### src/rtl/alu_pkg.sv
// Shared encodings for the EX-stage execute unit: ALUop and func codes,
// the decoded internal operation, and the iterative mul/div FSM states.
package alu_pkg;

    typedef enum logic [1:0] {
        AOP_ADD   = 2'b00,
        AOP_SUB   = 2'b01,
        AOP_RTYPE = 2'b10,
        AOP_AND   = 2'b11
    } aluop_e;

    localparam logic [5:0] F_SLL  = 6'b000000, F_SRL   = 6'b000010, F_SRA  = 6'b000011;
    localparam logic [5:0] F_SLLV = 6'b000100, F_SRLV  = 6'b000110, F_SRAV = 6'b000111;
    localparam logic [5:0] F_MFHI = 6'b010000, F_MFLO  = 6'b010010;
    localparam logic [5:0] F_MULT = 6'b011000, F_MULTU = 6'b011001;
    localparam logic [5:0] F_DIV  = 6'b011010, F_DIVU  = 6'b011011;
    localparam logic [5:0] F_ADD  = 6'b100000, F_ADDU  = 6'b100001;
    localparam logic [5:0] F_SUB  = 6'b100010, F_SUBU  = 6'b100011;
    localparam logic [5:0] F_AND  = 6'b100100, F_OR    = 6'b100101;
    localparam logic [5:0] F_XOR  = 6'b100110, F_NOR   = 6'b100111;
    localparam logic [5:0] F_SLT  = 6'b101010, F_SLTU  = 6'b101011;

    typedef enum logic [3:0] {
        OP_ADD, OP_SUB, OP_AND, OP_OR, OP_XOR, OP_NOR, OP_SLT, OP_SLTU,
        OP_SLL, OP_SRL, OP_SRA, OP_MFHI, OP_MFLO, OP_MUL, OP_DIV, OP_ILL
    } op_e;

    typedef enum logic [1:0] {S_IDLE, S_MUL, S_DIV} state_e;

    typedef struct packed {
        op_e  op;
        logic ovf_en;
        logic sgn;
        logic var_sh;
    } dec_t;

    function automatic dec_t alu_decode(input logic [1:0] alu_op, input logic [5:0] func);
        dec_t d;
        d.op     = OP_ILL;
        d.ovf_en = 1'b0;
        d.sgn    = 1'b0;
        d.var_sh = 1'b0;
        case (aluop_e'(alu_op))
            AOP_ADD: d.op = OP_ADD;
            AOP_SUB: d.op = OP_SUB;
            AOP_AND: d.op = OP_AND;
            default: begin
                case (func)
                    F_ADD:   begin d.op = OP_ADD; d.ovf_en = 1'b1; end
                    F_ADDU:  d.op = OP_ADD;
                    F_SUB:   begin d.op = OP_SUB; d.ovf_en = 1'b1; end
                    F_SUBU:  d.op = OP_SUB;
                    F_AND:   d.op = OP_AND;
                    F_OR:    d.op = OP_OR;
                    F_XOR:   d.op = OP_XOR;
                    F_NOR:   d.op = OP_NOR;
                    F_SLT:   d.op = OP_SLT;
                    F_SLTU:  d.op = OP_SLTU;
                    F_SLL:   d.op = OP_SLL;
                    F_SRL:   d.op = OP_SRL;
                    F_SRA:   d.op = OP_SRA;
                    F_SLLV:  begin d.op = OP_SLL; d.var_sh = 1'b1; end
                    F_SRLV:  begin d.op = OP_SRL; d.var_sh = 1'b1; end
                    F_SRAV:  begin d.op = OP_SRA; d.var_sh = 1'b1; end
                    F_MFHI:  d.op = OP_MFHI;
                    F_MFLO:  d.op = OP_MFLO;
                    F_MULT:  begin d.op = OP_MUL; d.sgn = 1'b1; end
                    F_MULTU: d.op = OP_MUL;
                    F_DIV:   begin d.op = OP_DIV; d.sgn = 1'b1; end
                    F_DIVU:  d.op = OP_DIV;
                    default: d.op = OP_ILL;
                endcase
            end
        endcase
        return d;
    endfunction

endpackage

### src/rtl/alu_if.sv
// Issue/result bundle between the ID/EX pipeline register and the execute unit.
interface alu_if #(
    parameter int WIDTH = 32,
    parameter int SHW   = 5
);
    logic             in_valid;
    logic             in_ready;
    logic [1:0]       alu_op;
    logic [5:0]       func;
    logic [SHW-1:0]   shamt;
    logic [WIDTH-1:0] src_a;
    logic [WIDTH-1:0] src_b;
    logic             flush;
    logic             out_valid;
    logic [WIDTH-1:0] result;
    logic             zero;
    logic             overflow;
    logic             illegal;

    modport master (
        output in_valid, alu_op, func, shamt, src_a, src_b, flush,
        input  in_ready, out_valid, result, zero, overflow, illegal
    );

    modport slave (
        input  in_valid, alu_op, func, shamt, src_a, src_b, flush,
        output in_ready, out_valid, result, zero, overflow, illegal
    );
endinterface

### src/rtl/alu_muldiv_iter.sv
// Iterative multiply (shift-add) and restoring divide on operand magnitudes,
// one bit per cycle, committing signed-corrected results to HI/LO.
module alu_muldiv_iter
    import alu_pkg::*;
#(
    parameter int WIDTH = 32,
    parameter int SHW   = 5
) (
    input  logic             clk,
    input  logic             rst_n,
    input  logic             i_start,
    input  logic             i_signed,
    input  logic             i_is_div,
    input  logic             i_flush,
    input  logic [WIDTH-1:0] i_a,
    input  logic [WIDTH-1:0] i_b,
    output logic             o_busy,
    output logic             o_done,
    output logic [WIDTH-1:0] o_done_lo,
    output logic [WIDTH-1:0] o_hi,
    output logic [WIDTH-1:0] o_lo
);
    state_e             r_state;
    logic [SHW:0]       r_cnt;
    logic [WIDTH-1:0]   r_acc, r_q, r_m, r_a, r_hi, r_lo;
    logic               r_neg_lo, r_neg_hi, r_dz;

    logic [WIDTH:0]     w_add, w_sh;
    logic [WIDTH-1:0]   w_trial, w_acc_n, w_q_n, w_fin_hi, w_fin_lo;
    logic [2*WIDTH-1:0] w_prod;
    logic               w_ge;

    function automatic logic [WIDTH-1:0] mag(input logic [WIDTH-1:0] v, input logic sgn);
        return (sgn && v[WIDTH-1]) ? -v : v;
    endfunction

    // MUL: {acc,q} shifts right adding the multiplicand; DIV: {rem,quo} shifts left with trial subtract
    always_comb begin
        w_add   = {1'b0, r_acc} + (r_q[0] ? {1'b0, r_m} : {(WIDTH+1){1'b0}});
        w_sh    = {r_acc, r_q[WIDTH-1]};
        w_ge    = (w_sh >= {1'b0, r_m});
        w_trial = w_sh[WIDTH-1:0] - r_m;
        if (r_state == S_DIV) begin
            w_acc_n = w_ge ? w_trial : w_sh[WIDTH-1:0];
            w_q_n   = {r_q[WIDTH-2:0], w_ge};
        end else begin
            w_acc_n = w_add[WIDTH:1];
            w_q_n   = {w_add[0], r_q[WIDTH-1:1]};
        end
        w_prod = r_neg_lo ? -{w_acc_n, w_q_n} : {w_acc_n, w_q_n};
        if (r_state == S_DIV) begin
            w_fin_lo = r_dz ? {WIDTH{1'b1}} : (r_neg_lo ? -w_q_n : w_q_n);
            w_fin_hi = r_dz ? r_a : (r_neg_hi ? -w_acc_n : w_acc_n);
        end else begin
            w_fin_lo = w_prod[WIDTH-1:0];
            w_fin_hi = w_prod[2*WIDTH-1:WIDTH];
        end
    end

    always_ff @(posedge clk or negedge rst_n) begin
        if (!rst_n) begin
            r_state  <= S_IDLE;
            r_cnt    <= '0;
            r_acc    <= '0;
            r_q      <= '0;
            r_m      <= '0;
            r_a      <= '0;
            r_hi     <= '0;
            r_lo     <= '0;
            r_neg_lo <= 1'b0;
            r_neg_hi <= 1'b0;
            r_dz     <= 1'b0;
        end else begin
            case (r_state)
                S_IDLE: if (i_start) begin
                    r_state  <= i_is_div ? S_DIV : S_MUL;
                    r_cnt    <= (SHW+1)'(WIDTH);
                    r_acc    <= '0;
                    r_q      <= i_is_div ? mag(i_a, i_signed) : mag(i_b, i_signed);
                    r_m      <= i_is_div ? mag(i_b, i_signed) : mag(i_a, i_signed);
                    r_a      <= i_a;
                    r_neg_lo <= i_signed & (i_a[WIDTH-1] ^ i_b[WIDTH-1]);
                    r_neg_hi <= i_signed & i_a[WIDTH-1];
                    r_dz     <= (i_b == '0);
                end
                default: if (i_flush) begin
                    r_state <= S_IDLE;
                    r_cnt   <= '0;
                end else begin
                    r_acc <= w_acc_n;
                    r_q   <= w_q_n;
                    r_cnt <= r_cnt - 1'b1;
                    if (r_cnt == (SHW+1)'(1)) begin
                        r_hi    <= w_fin_hi;
                        r_lo    <= w_fin_lo;
                        r_state <= S_IDLE;
                    end
                end
            endcase
        end
    end

    assign o_busy    = (r_state != S_IDLE);
    assign o_done    = o_busy && (r_cnt == (SHW+1)'(1)) && !i_flush;
    assign o_done_lo = w_fin_lo;
    assign o_hi      = r_hi;
    assign o_lo      = r_lo;
endmodule

### src/rtl/alu_exec_unit.sv
// EX-stage execute unit: decode, single-cycle datapath and registered outputs;
// multiply/divide is delegated to the iterative unit that owns HI/LO.
module alu_exec_unit
    import alu_pkg::*;
#(
    parameter int WIDTH = 32,
    parameter int SHW   = 5
) (
    input  logic clk,
    input  logic rst_n,
    alu_if.slave bus
);
    dec_t                     w_dec;
    logic                     w_busy, w_ready, w_accept, w_start, w_done;
    logic [WIDTH-1:0]         w_done_lo, w_hi, w_lo, w_res;
    logic [WIDTH:0]           w_sum, w_dif;
    logic [SHW-1:0]           w_shamt;
    logic                     w_ovf, w_ill;
    logic signed [WIDTH-1:0]  w_a_s, w_b_s;
    logic [WIDTH-1:0]         r_result;
    logic                     r_valid, r_zero, r_ovf, r_ill;

    assign w_dec    = alu_decode(bus.alu_op, bus.func);
    assign w_ready  = !w_busy && !bus.flush;
    assign w_accept = bus.in_valid && w_ready;
    assign w_start  = w_accept && (w_dec.op == OP_MUL || w_dec.op == OP_DIV);
    assign w_a_s    = bus.src_a;
    assign w_b_s    = bus.src_b;

    alu_muldiv_iter #(.WIDTH(WIDTH), .SHW(SHW)) u_muldiv (
        .clk       (clk),
        .rst_n     (rst_n),
        .i_start   (w_start),
        .i_signed  (w_dec.sgn),
        .i_is_div  (w_dec.op == OP_DIV),
        .i_flush   (bus.flush),
        .i_a       (bus.src_a),
        .i_b       (bus.src_b),
        .o_busy    (w_busy),
        .o_done    (w_done),
        .o_done_lo (w_done_lo),
        .o_hi      (w_hi),
        .o_lo      (w_lo)
    );

    // Sign-extended sums expose signed overflow as a mismatch of the top two bits
    always_comb begin
        w_shamt = w_dec.var_sh ? bus.src_a[SHW-1:0] : bus.shamt;
        w_sum   = {bus.src_a[WIDTH-1], bus.src_a} + {bus.src_b[WIDTH-1], bus.src_b};
        w_dif   = {bus.src_a[WIDTH-1], bus.src_a} - {bus.src_b[WIDTH-1], bus.src_b};
        w_res   = '0;
        w_ovf   = 1'b0;
        w_ill   = 1'b0;
        case (w_dec.op)
            OP_ADD:  begin w_res = w_sum[WIDTH-1:0]; w_ovf = w_dec.ovf_en & (w_sum[WIDTH] ^ w_sum[WIDTH-1]); end
            OP_SUB:  begin w_res = w_dif[WIDTH-1:0]; w_ovf = w_dec.ovf_en & (w_dif[WIDTH] ^ w_dif[WIDTH-1]); end
            OP_AND:  w_res = bus.src_a & bus.src_b;
            OP_OR:   w_res = bus.src_a | bus.src_b;
            OP_XOR:  w_res = bus.src_a ^ bus.src_b;
            OP_NOR:  w_res = ~(bus.src_a | bus.src_b);
            OP_SLT:  w_res = {{(WIDTH-1){1'b0}}, (w_a_s < w_b_s)};
            OP_SLTU: w_res = {{(WIDTH-1){1'b0}}, (bus.src_a < bus.src_b)};
            OP_SLL:  w_res = bus.src_b << w_shamt;
            OP_SRL:  w_res = bus.src_b >> w_shamt;
            OP_SRA:  w_res = w_b_s >>> w_shamt;
            OP_MFHI: w_res = w_hi;
            OP_MFLO: w_res = w_lo;
            OP_ILL:  begin w_res = bus.src_a & bus.src_b; w_ill = 1'b1; end
            default: w_res = '0;
        endcase
    end

    always_ff @(posedge clk or negedge rst_n) begin
        if (!rst_n) begin
            r_valid  <= 1'b0;
            r_result <= '0;
            r_zero   <= 1'b0;
            r_ovf    <= 1'b0;
            r_ill    <= 1'b0;
        end else begin
            r_valid <= 1'b0;
            if (w_done) begin
                r_valid  <= 1'b1;
                r_result <= w_done_lo;
                r_zero   <= (w_done_lo == '0);
                r_ovf    <= 1'b0;
                r_ill    <= 1'b0;
            end else if (w_accept && !w_start) begin
                r_valid  <= 1'b1;
                r_result <= w_res;
                r_zero   <= (w_res == '0);
                r_ovf    <= w_ovf;
                r_ill    <= w_ill;
            end
        end
    end

    assign bus.in_ready  = w_ready;
    assign bus.out_valid = r_valid;
    assign bus.result    = r_result;
    assign bus.zero      = r_zero;
    assign bus.overflow  = r_ovf;
    assign bus.illegal   = r_ill;
endmodule
### src/flat_wrapper.sv
// flat-port wrapper written by rule: the top's interface ports become plain ports
module alu_exec_unit_flat import alu_pkg::*;
#(
    parameter int WIDTH = 32,
    parameter int SHW   = 5
)
  (clk, rst_n, bus_in_valid, bus_alu_op, bus_func, bus_shamt, bus_src_a, bus_src_b, bus_flush, bus_in_ready, bus_out_valid, bus_result, bus_zero, bus_overflow, bus_illegal);
  alu_if #(.WIDTH(WIDTH), .SHW(SHW)) bus_i ();
  input  logic clk;
  input  logic rst_n;
  input wire logic [$bits(bus_i.in_valid)-1:0] bus_in_valid;
  input wire logic [$bits(bus_i.alu_op)-1:0] bus_alu_op;
  input wire logic [$bits(bus_i.func)-1:0] bus_func;
  input wire logic [$bits(bus_i.shamt)-1:0] bus_shamt;
  input wire logic [$bits(bus_i.src_a)-1:0] bus_src_a;
  input wire logic [$bits(bus_i.src_b)-1:0] bus_src_b;
  input wire logic [$bits(bus_i.flush)-1:0] bus_flush;
  output wire logic [$bits(bus_i.in_ready)-1:0] bus_in_ready;
  output wire logic [$bits(bus_i.out_valid)-1:0] bus_out_valid;
  output wire logic [$bits(bus_i.result)-1:0] bus_result;
  output wire logic [$bits(bus_i.zero)-1:0] bus_zero;
  output wire logic [$bits(bus_i.overflow)-1:0] bus_overflow;
  output wire logic [$bits(bus_i.illegal)-1:0] bus_illegal;
  assign bus_i.in_valid = bus_in_valid;
  assign bus_i.alu_op = bus_alu_op;
  assign bus_i.func = bus_func;
  assign bus_i.shamt = bus_shamt;
  assign bus_i.src_a = bus_src_a;
  assign bus_i.src_b = bus_src_b;
  assign bus_i.flush = bus_flush;
  assign bus_in_ready = bus_i.in_ready;
  assign bus_out_valid = bus_i.out_valid;
  assign bus_result = bus_i.result;
  assign bus_zero = bus_i.zero;
  assign bus_overflow = bus_i.overflow;
  assign bus_illegal = bus_i.illegal;
  alu_exec_unit #(.WIDTH(WIDTH), .SHW(SHW)) u_core (.clk(clk), .rst_n(rst_n), .bus(bus_i));
endmodule
### config.mk
export PLATFORM = asap7
export DESIGN_NAME = alu_exec_unit_flat
export DESIGN_NICKNAME = d
export VERILOG_FILES = /design/src/rtl/alu_pkg.sv /design/src/rtl/alu_if.sv /design/src/rtl/alu_muldiv_iter.sv /design/src/rtl/alu_exec_unit.sv /design/src/flat_wrapper.sv
export SDC_FILE = /design/constraint.sdc
export NUM_CORES = 2
export LEC_CHECK = 0
export BUFFER_PORTS_ARGS = -buffer_cell BUFx4_ASAP7_75t_R
export CORE_AREA = 2 2 31.9 32.1
export CORNER = WC
export DETAILED_ROUTE_END_ITERATION = 12
export DIE_AREA = 0 0 33.9 34.1
export PLACE_DENSITY = 0.79
export SYNTH_ARGS = -nofsm -noshare
export SYNTH_HDL_FRONTEND = slang
export SYNTH_SLANG_ARGS = --single-unit
### constraint.sdc
# times in ps, capacitances in fF
create_clock -name clk -period 1535 [get_ports clk]
set_clock_uncertainty 5 [all_clocks]
set_input_delay 230.25 -clock clk [delete_from_list [all_inputs] [get_ports clk]]
set_output_delay 230.25 -clock clk [all_outputs]
set_load 5 [all_outputs]
Word-level counts from Yosys, hierarchy flattened --
Cells that the tools add are included.
Word-level totals: register bits after elaboration 239, bits of input ports 81, output and inout bits 37, logic and storage cells 174
Operators by class: add/subtract/negate cells 10, order comparisons 3, eq/ne operators 42, shifts and indexed selects 3, multiplexer cells 49, bitwise operators 13, reductions and logical operators 38
Operators by type and width (number):
- 2-to-1 mux 32 bit | 22
- one-hot mux 32 bit (13 select lines) | 1
- negation 32 bit | 4
- zero test 32 bit | 3
- < comparator 32 bit | 2
- 2-to-1 mux 64 bit | 1
- negation 64 bit | 1
- == test 6 bit (second input constant) | 10
- one-hot mux 4 bit (15 select lines) | 1
- == test 6 x 5 -> 1 bit (second input constant) | 6
- adder 32 x 32 -> 33 bit | 1
- adder 32 x 33 -> 33 bit | 1
- greater-or-equal comparator 33 x 32 -> 1 bit | 1
- subtractor 32 x 32 -> 33 bit | 1
- bitwise AND 32 bit | 1
- == test 4 bit (second input constant) | 8
- inverter 32 bit | 1
- OR 32 bit | 1
- left shift 32 x 5 -> 32 bit | 1
- >> shifter 32 x 5 -> 32 bit | 1
- >>> shifter 32 x 5 -> 32 bit | 1
- subtractor 32 bit | 1
- XOR 32 bit | 1
- OR reduction 2 bit | 10
- other kinds (31) | 77

Depth between registers and ports, before layout --
depth after elaboration 11, gate-level depth with buffers 26, gate-level depth less buffers 21

Modules after synthesis --
From an unflattened synthesis, not the netlist that was laid out.
Unflattened totals: cells, all modules 4525, area, all modules 532.403 um^2
By module, submodules not included:
- alu_muldiv_iter | instances 1, cells each 2680, area each 337.294 um^2, seq. area each 76.953 um^2
- alu_exec_unit | instances 1, cells each 1845, area each 195.110 um^2, seq. area each 13.647 um^2

Worst setup path after synthesis --
OpenSTA, ideal clock, no wires.
path kind register -> register, from register u_core.u_muldiv.r_q[0], to register u_core.u_muldiv.r_hi[27], in the netlist u_core.u_muldiv.o_hi[27], library setup time 11.2 ps, arrival 1360.5 ps, required time 1518.8 ps, setup slack 158.4 ps, stages on the path, launching flop included 26, buffers on the path 7, clock period less this slack 1376.6 ps, cells stage by stage DFFASRHQNx1 -> BUFx2 -> BUFx2 -> BUFx2 -> BUFx2 -> BUFx2 -> BUFx2 -> OR2x2 -> FAx1 -> FAx1 -> OR4x1 -> OAI21x1 -> NOR3x1 -> OA31x2 -> OR2x2 -> OA211x2 -> XNOR2x2 -> AOI221x1 -> AND4x1 -> AND4x1 -> AND4x1 -> AO21x1 -> XNOR2x2 -> OA21x2 -> AO32x1 -> BUFx2
Between the ends: longest elaborated chain between the ends 7, elaborated cells on any way between the ends 10, those cells by class add/sub (3); mux (7)
Ends and longest elaborated chain:
- from (decl) | RTL line alu_muldiv_iter.sv:25 | logic [WIDTH-1:0] r_acc, r_q, r_m, r_a, r_hi, r_lo;
- from (signal assigned) | RTL line alu_muldiv_iter.sv:79 | r_q <= i_is_div ? mag(i_a, i_signed) : mag(i_b, i_signed);
- from (signal assigned) | RTL line alu_muldiv_iter.sv:91 | r_q <= w_q_n;
- 2-to-1 mux 32 bit | RTL line alu_muldiv_iter.sv:39 | w_add = {1'b0, r_acc} + (r_q[0] ? {1'b0, r_m} : {(WIDTH+1){1'b0}});
- adder 32 x 33 -> 33 bit | RTL line alu_muldiv_iter.sv:39
- 2-to-1 mux 32 bit | RTL line alu_muldiv_iter.sv:43 | if (r_state == S_DIV) begin
- negation 32 bit | RTL line alu_muldiv_iter.sv:53 | w_fin_hi = r_dz ? r_a : (r_neg_hi ? -w_acc_n : w_acc_n);
- 2-to-1 mux 32 bit (2 in series) | RTL line alu_muldiv_iter.sv:53
- 2-to-1 mux 32 bit (*) | RTL line alu_muldiv_iter.sv:51 | if (r_state == S_DIV) begin
- to (signal assigned) | RTL line alu_muldiv_iter.sv:94 | r_hi <= w_fin_hi;
- to (decl) | RTL line alu_muldiv_iter.sv:25
Mark *: on every way between the ends. The rest lies on a longest branch, timed or not. A chain may end at the register's enable or synchronous reset.

Worst setup path after layout --
from input port bus_src_b[4], to register u_core.r_zero, in the netlist u_core.bus.zero
Between the ends: longest elaborated chain between the ends 6, elaborated cells on any way between the ends 15, those cells by class add/sub (2); order compare (2); shift (3); mux (3); bitwise (4); reduce/logical (1)
Ends and longest elaborated chain:
- from (decl) | RTL line flat_wrapper.sv:16 | input wire logic [$bits(bus_i.src_b)-1:0] bus_src_b;
- branches (longest 2 deep; another with adder 32 x 32 -> 33 bit)
- one-hot mux 32 bit (13 select lines) (*) | RTL line alu_exec_unit.sv:54 | case (w_dec.op)
- zero test 32 bit (*) | RTL line alu_exec_unit.sv:91 | r_zero <= (w_res == '0);
- 2-to-1 mux 1 bit (*) | RTL line alu_exec_unit.sv:88 | end else if (w_accept && !w_start) begin
- 2-to-1 mux 1 bit (*) | RTL line alu_exec_unit.sv:82 | if (w_done) begin
- to (signal assigned) | RTL line alu_exec_unit.sv:85 | r_zero <= (w_done_lo == '0);
- to (signal assigned) | RTL line alu_exec_unit.sv:91
- to (decl) | RTL line alu_exec_unit.sv:21 | logic r_valid, r_zero, r_ovf, r_ill;
Every way passes the cells marked *. The select of a mux whose other input is x is not followed.

==> flow_metrics.py <==
metrics = {
    "status": {
        "outcome": "complete, no violations",
    },
    "synth": {
        "synth_area_leaders": "DFFASRHQNx1 (17%), XNOR2x2 (7.1%), AO21x1 (7.0%)",
        "ys_warn_count": 1,
        "synth_area_sq_um": 531,
        "synth_compound_area_frac": 0.344,
        "synth-xor-area-share": 0.0890,
        "synth_area_per_cell_sq_um": 0.118,
        "synth_adder_area_share": 0.0242,
        "synth.distinct_cells": 52,
        "ys_ff_latch": 239,
        "synthFlopType": "DFFASRHQNx1",
        "synth_top_area_frac": 0.171,
        "yosysTopAreaCell": "DFFASRHQNx1",
        "synth_simple_gate_area_frac": 0.293,
        "synth_comb_area_leader": "compound AO/OA/AOI/OAI gates",
        "ys_seq_area_frac": 0.171,
        "async_reset_ff_frac": 1.00,
        "syn_inst": 4497,
    },
    "detailed_routing": {
        "wl_m2_um": 4960,
        "via_per_inst": 10.1,
        "drt-initial-drc-count": 1699,
        "dr.pass1.iters": 5,
        "vias": 48700,
        "drc_errors": 0,
        "routed_wl_um": 17900,
        "wl_m4_um": 3650,
        "wl_per_cell_um": 3.70,
        "ant_nets": 0,
        "wl_m3_um": 8280,
    },
    "die": {
        "die-width_um": 33.9,
        "io_pins": 118,
        "fp.dieH_um": 34.1,
        "start_util": 0.600,
        "rows": 110,
        "core_sq_um": 885,
        "die-area_sq_um": 1160,
    },
    "timing": {
        "worst_pin_slew_ps": 279,
        "fin_ws_ps": 235,
        "period_share": 0.847,
        "min_period_ps": 1300,
        "drv_slew": 0,
        "holdWs_ps": 77.8,
        "setup_viol": 0,
        "fmax_mhz": 769,
        "timing.setup.tns_ps": 0,
        "max_slew_margin": 0.127,
        "grt_setup_unrepaired": "no",
        "hold_viol": 0,
    },
    "clock_network": {
        "clk_pin_slew_worst_paths_ps": 25,
        "cts.root.buffer_cell": "BUFx8",
        "cts_resized": 0,
        "clock-sinks": 239,
        "cts_made_buffers": 17,
        "hold_buffers": 0,
        "clock_latency_ps": 131,
        "cts_setup_buffers": 0,
        "cts.path.max_buffers": 3,
        "cts_tree": "done",
        "cts_max_level": 1,
    },
    "global_routing": {
        "grt_pass1_wl_um": 25100,
        "grt_remaining_overflow": 0,
        "first_global_vias": 40200,
        "grtUsageTotal": 0.175,
        "grt_max_degree": 74,
    },
    "pwr": {
        "power.density_nw_per_um2": 1930,
        "power.leakage_nw": 5990,
        "finalPower_mw": 1.05,
        "ir_drop_v": 0.00109,
    },
    "setup_path": {
        "critPathKind": "in -> reg",
        "path_max_fanout": 14,
        "required_ps": 1621,
        "slowest_stage": "FAx1",
        "cpMostUsedCell": "AND5x1",
        "critical-path-top-delay-family": "compound AO/OA/AOI/OAI gates",
        "critPathMaxStageDelay_ps": 85,
        "path_cells": "BUFx4 > INVx1 > AO222x2 > AO211x2 > AND3x1 > AOI21x1 > OA211x2 > OAI21x1 > AO21x1 > AO21x1 > OA211x2 > AO221x1 > FAx1 > OR2x2 > AND4x1 > AND4x1 > AND5x1 > AND5x1 > AND5x1 > AND5x1 > AND4x1 > OA22x2",
        "endpoint_kind": "flop",
        "cp_num_buf_inv": 2,
        "arrival_ps": 1386,
        "crit_path_start_kind": "input pin",
    },
    "cells_and_area": {
        "regArea_sq_um": 90.6,
        "layout_common_cells": "AO21x1 (426), AND2x2 (304), AND3x1 (289)",
        "multi_input_area_sq_um": 398,
        "antennaDiodeCount": 0,
        "drive_above_1_share": 0.350,
        "n_fill_cell": 4871,
        "final_nets": 4623,
        "final_common_cell": "AO21x1",
        "synthToLayoutAreaGrowth_pct": 2.26,
    },
    "place": {
        "place.gp.congestion": 0.710,
        "io_buffers": 117,
        "post-place-ws_ps": 127,
        "dp_hpwl_um": 13800,
    },
    "min_path": {
        "hold_class": "reg -> reg",
    },
    "run": {
        "maxCapViolCount": 0,
    },
}
==> path summary, 6_finish.rpt <==
| path | end | start | cells after the start | slack [ps] |
|---|---|---|---|---|
| min in group asynchronous | u_core.u_muldiv.r_a[1]$_DFFE_PN0P_ | rst_n | 1 | 102 |
| worst max register to register | u_core.u_muldiv.o_hi[30]$_DFFE_PN0P_ | u_core.u_muldiv.r_acc[0]$_DFFE_PN0P_ | 18 | 238 |
| worst min register to register | u_core.bus.result[0]$_DFFE_PN0P_ | u_core.bus.result[0]$_DFFE_PN0P_ | 1 | 78 |
| worst min-delay path | u_core.bus.result[0]$_DFFE_PN0P_ | u_core.bus.result[0]$_DFFE_PN0P_ | 1 | 78 |
| max in group asynchronous | u_core.u_muldiv.r_a[23]$_DFFE_PN0P_ | rst_n | 3 | 1003 |
| worst max-delay path | u_core.bus.zero$_DFFE_PN0P_ | bus_src_b[4] | 22 | 235 |
==> area by class of cell <==
cell class / instances / area share
Multi-Input combinational cell: 3587 / 0.733
Sequential cell: 239 / 0.167
Timing Repair Buffer: 185 / 0.0326
Inverter: 266 / 0.0215
Tie cell: 239 / 0.0192
Tap cell: 276 / 0.0148
Clock buffer: 21 / 0.0103
Clock inverter: 8 / 0.00191
==> cells by family (layout without fill, tap and decap cells) <==
group / after synthesis / after routing
compound gates: 1528 / 1528
xor+xnor: 294 / 294
fa+ha+maj: 94 / 94
buf+inv: 670 / 480
flops: 239 / 239
other cells: 1 / 239
simple gates: 1671 / 1671
==> synth_stat cells (52+ instances only) <==
master,n
AND4x1,75
OR4x1,69
OAI22x1,60
AOI211x1,60
AOI21x1,106
OA21x2,256
AO221x1,81
NOR2x1,181
AND3x1,289
OA211x2,160
AND2x2,304
BUFx2,358
AO21x1,428
XOR2x2,52
AO32x1,52
NAND2x1,254
OAI21x1,98
INVx1,263
MAJx2,87
OR3x1,244
DFFASRHQNx1,239
XNOR2x2,235
OR2x2,128
==> per-layer routing <==
| layer | GRT usage | part of all wire |
|---|---|---|
| M7 | 0.00256 | 0.0016 |
| M6 | 0.00357 | 0.0041 |
| M5 | 0.0466 | 0.048 |
| M4 | 0.0819 | 0.20 |
| M3 | 0.346 | 0.46 |
| M2 | 0.378 | 0.28 |
==> metrics by stage <==
step           instance area (sq um)  utilization  std cells
2_1_floorplan                    542            -       4735
3_3_place_gp                     537        0.606       4792
3_5_place_dp                     537        0.606       4792
4_1_cts                          543        0.613       4821
5_1_grt                          543        0.613       4821
6_report                         543        0.613       4821
==> state kept, by name, summed over array words and instances, names as in the netlist <==
register,count
u_core.u_muldiv.r_cnt,6
u_core.u_muldiv.r_m,32
u_core.u_muldiv.r_a,32
u_core.bus.zero,1
u_core.u_muldiv.o_lo,32
u_core.u_muldiv.r_q,32
u_core.u_muldiv.r_dz,1
u_core.bus.overflow,1
u_core.u_muldiv.r_state,2
u_core.bus.illegal,1
u_core.u_muldiv.r_acc,32
u_core.bus.out_valid,1
u_core.u_muldiv.r_neg_hi,1
u_core.u_muldiv.r_neg_lo,1
u_core.bus.result,32
u_core.u_muldiv.o_hi,32
==> where the power goes <==
group | total [mW] | internal, mW | switching, mW
registers | 0.237 | 0.174 | 0.0620
clock network | 0.123 | 0.0621 | 0.0605
logic | 0.689 | 0.318 | 0.365
(Power assumes the default switching activity.)
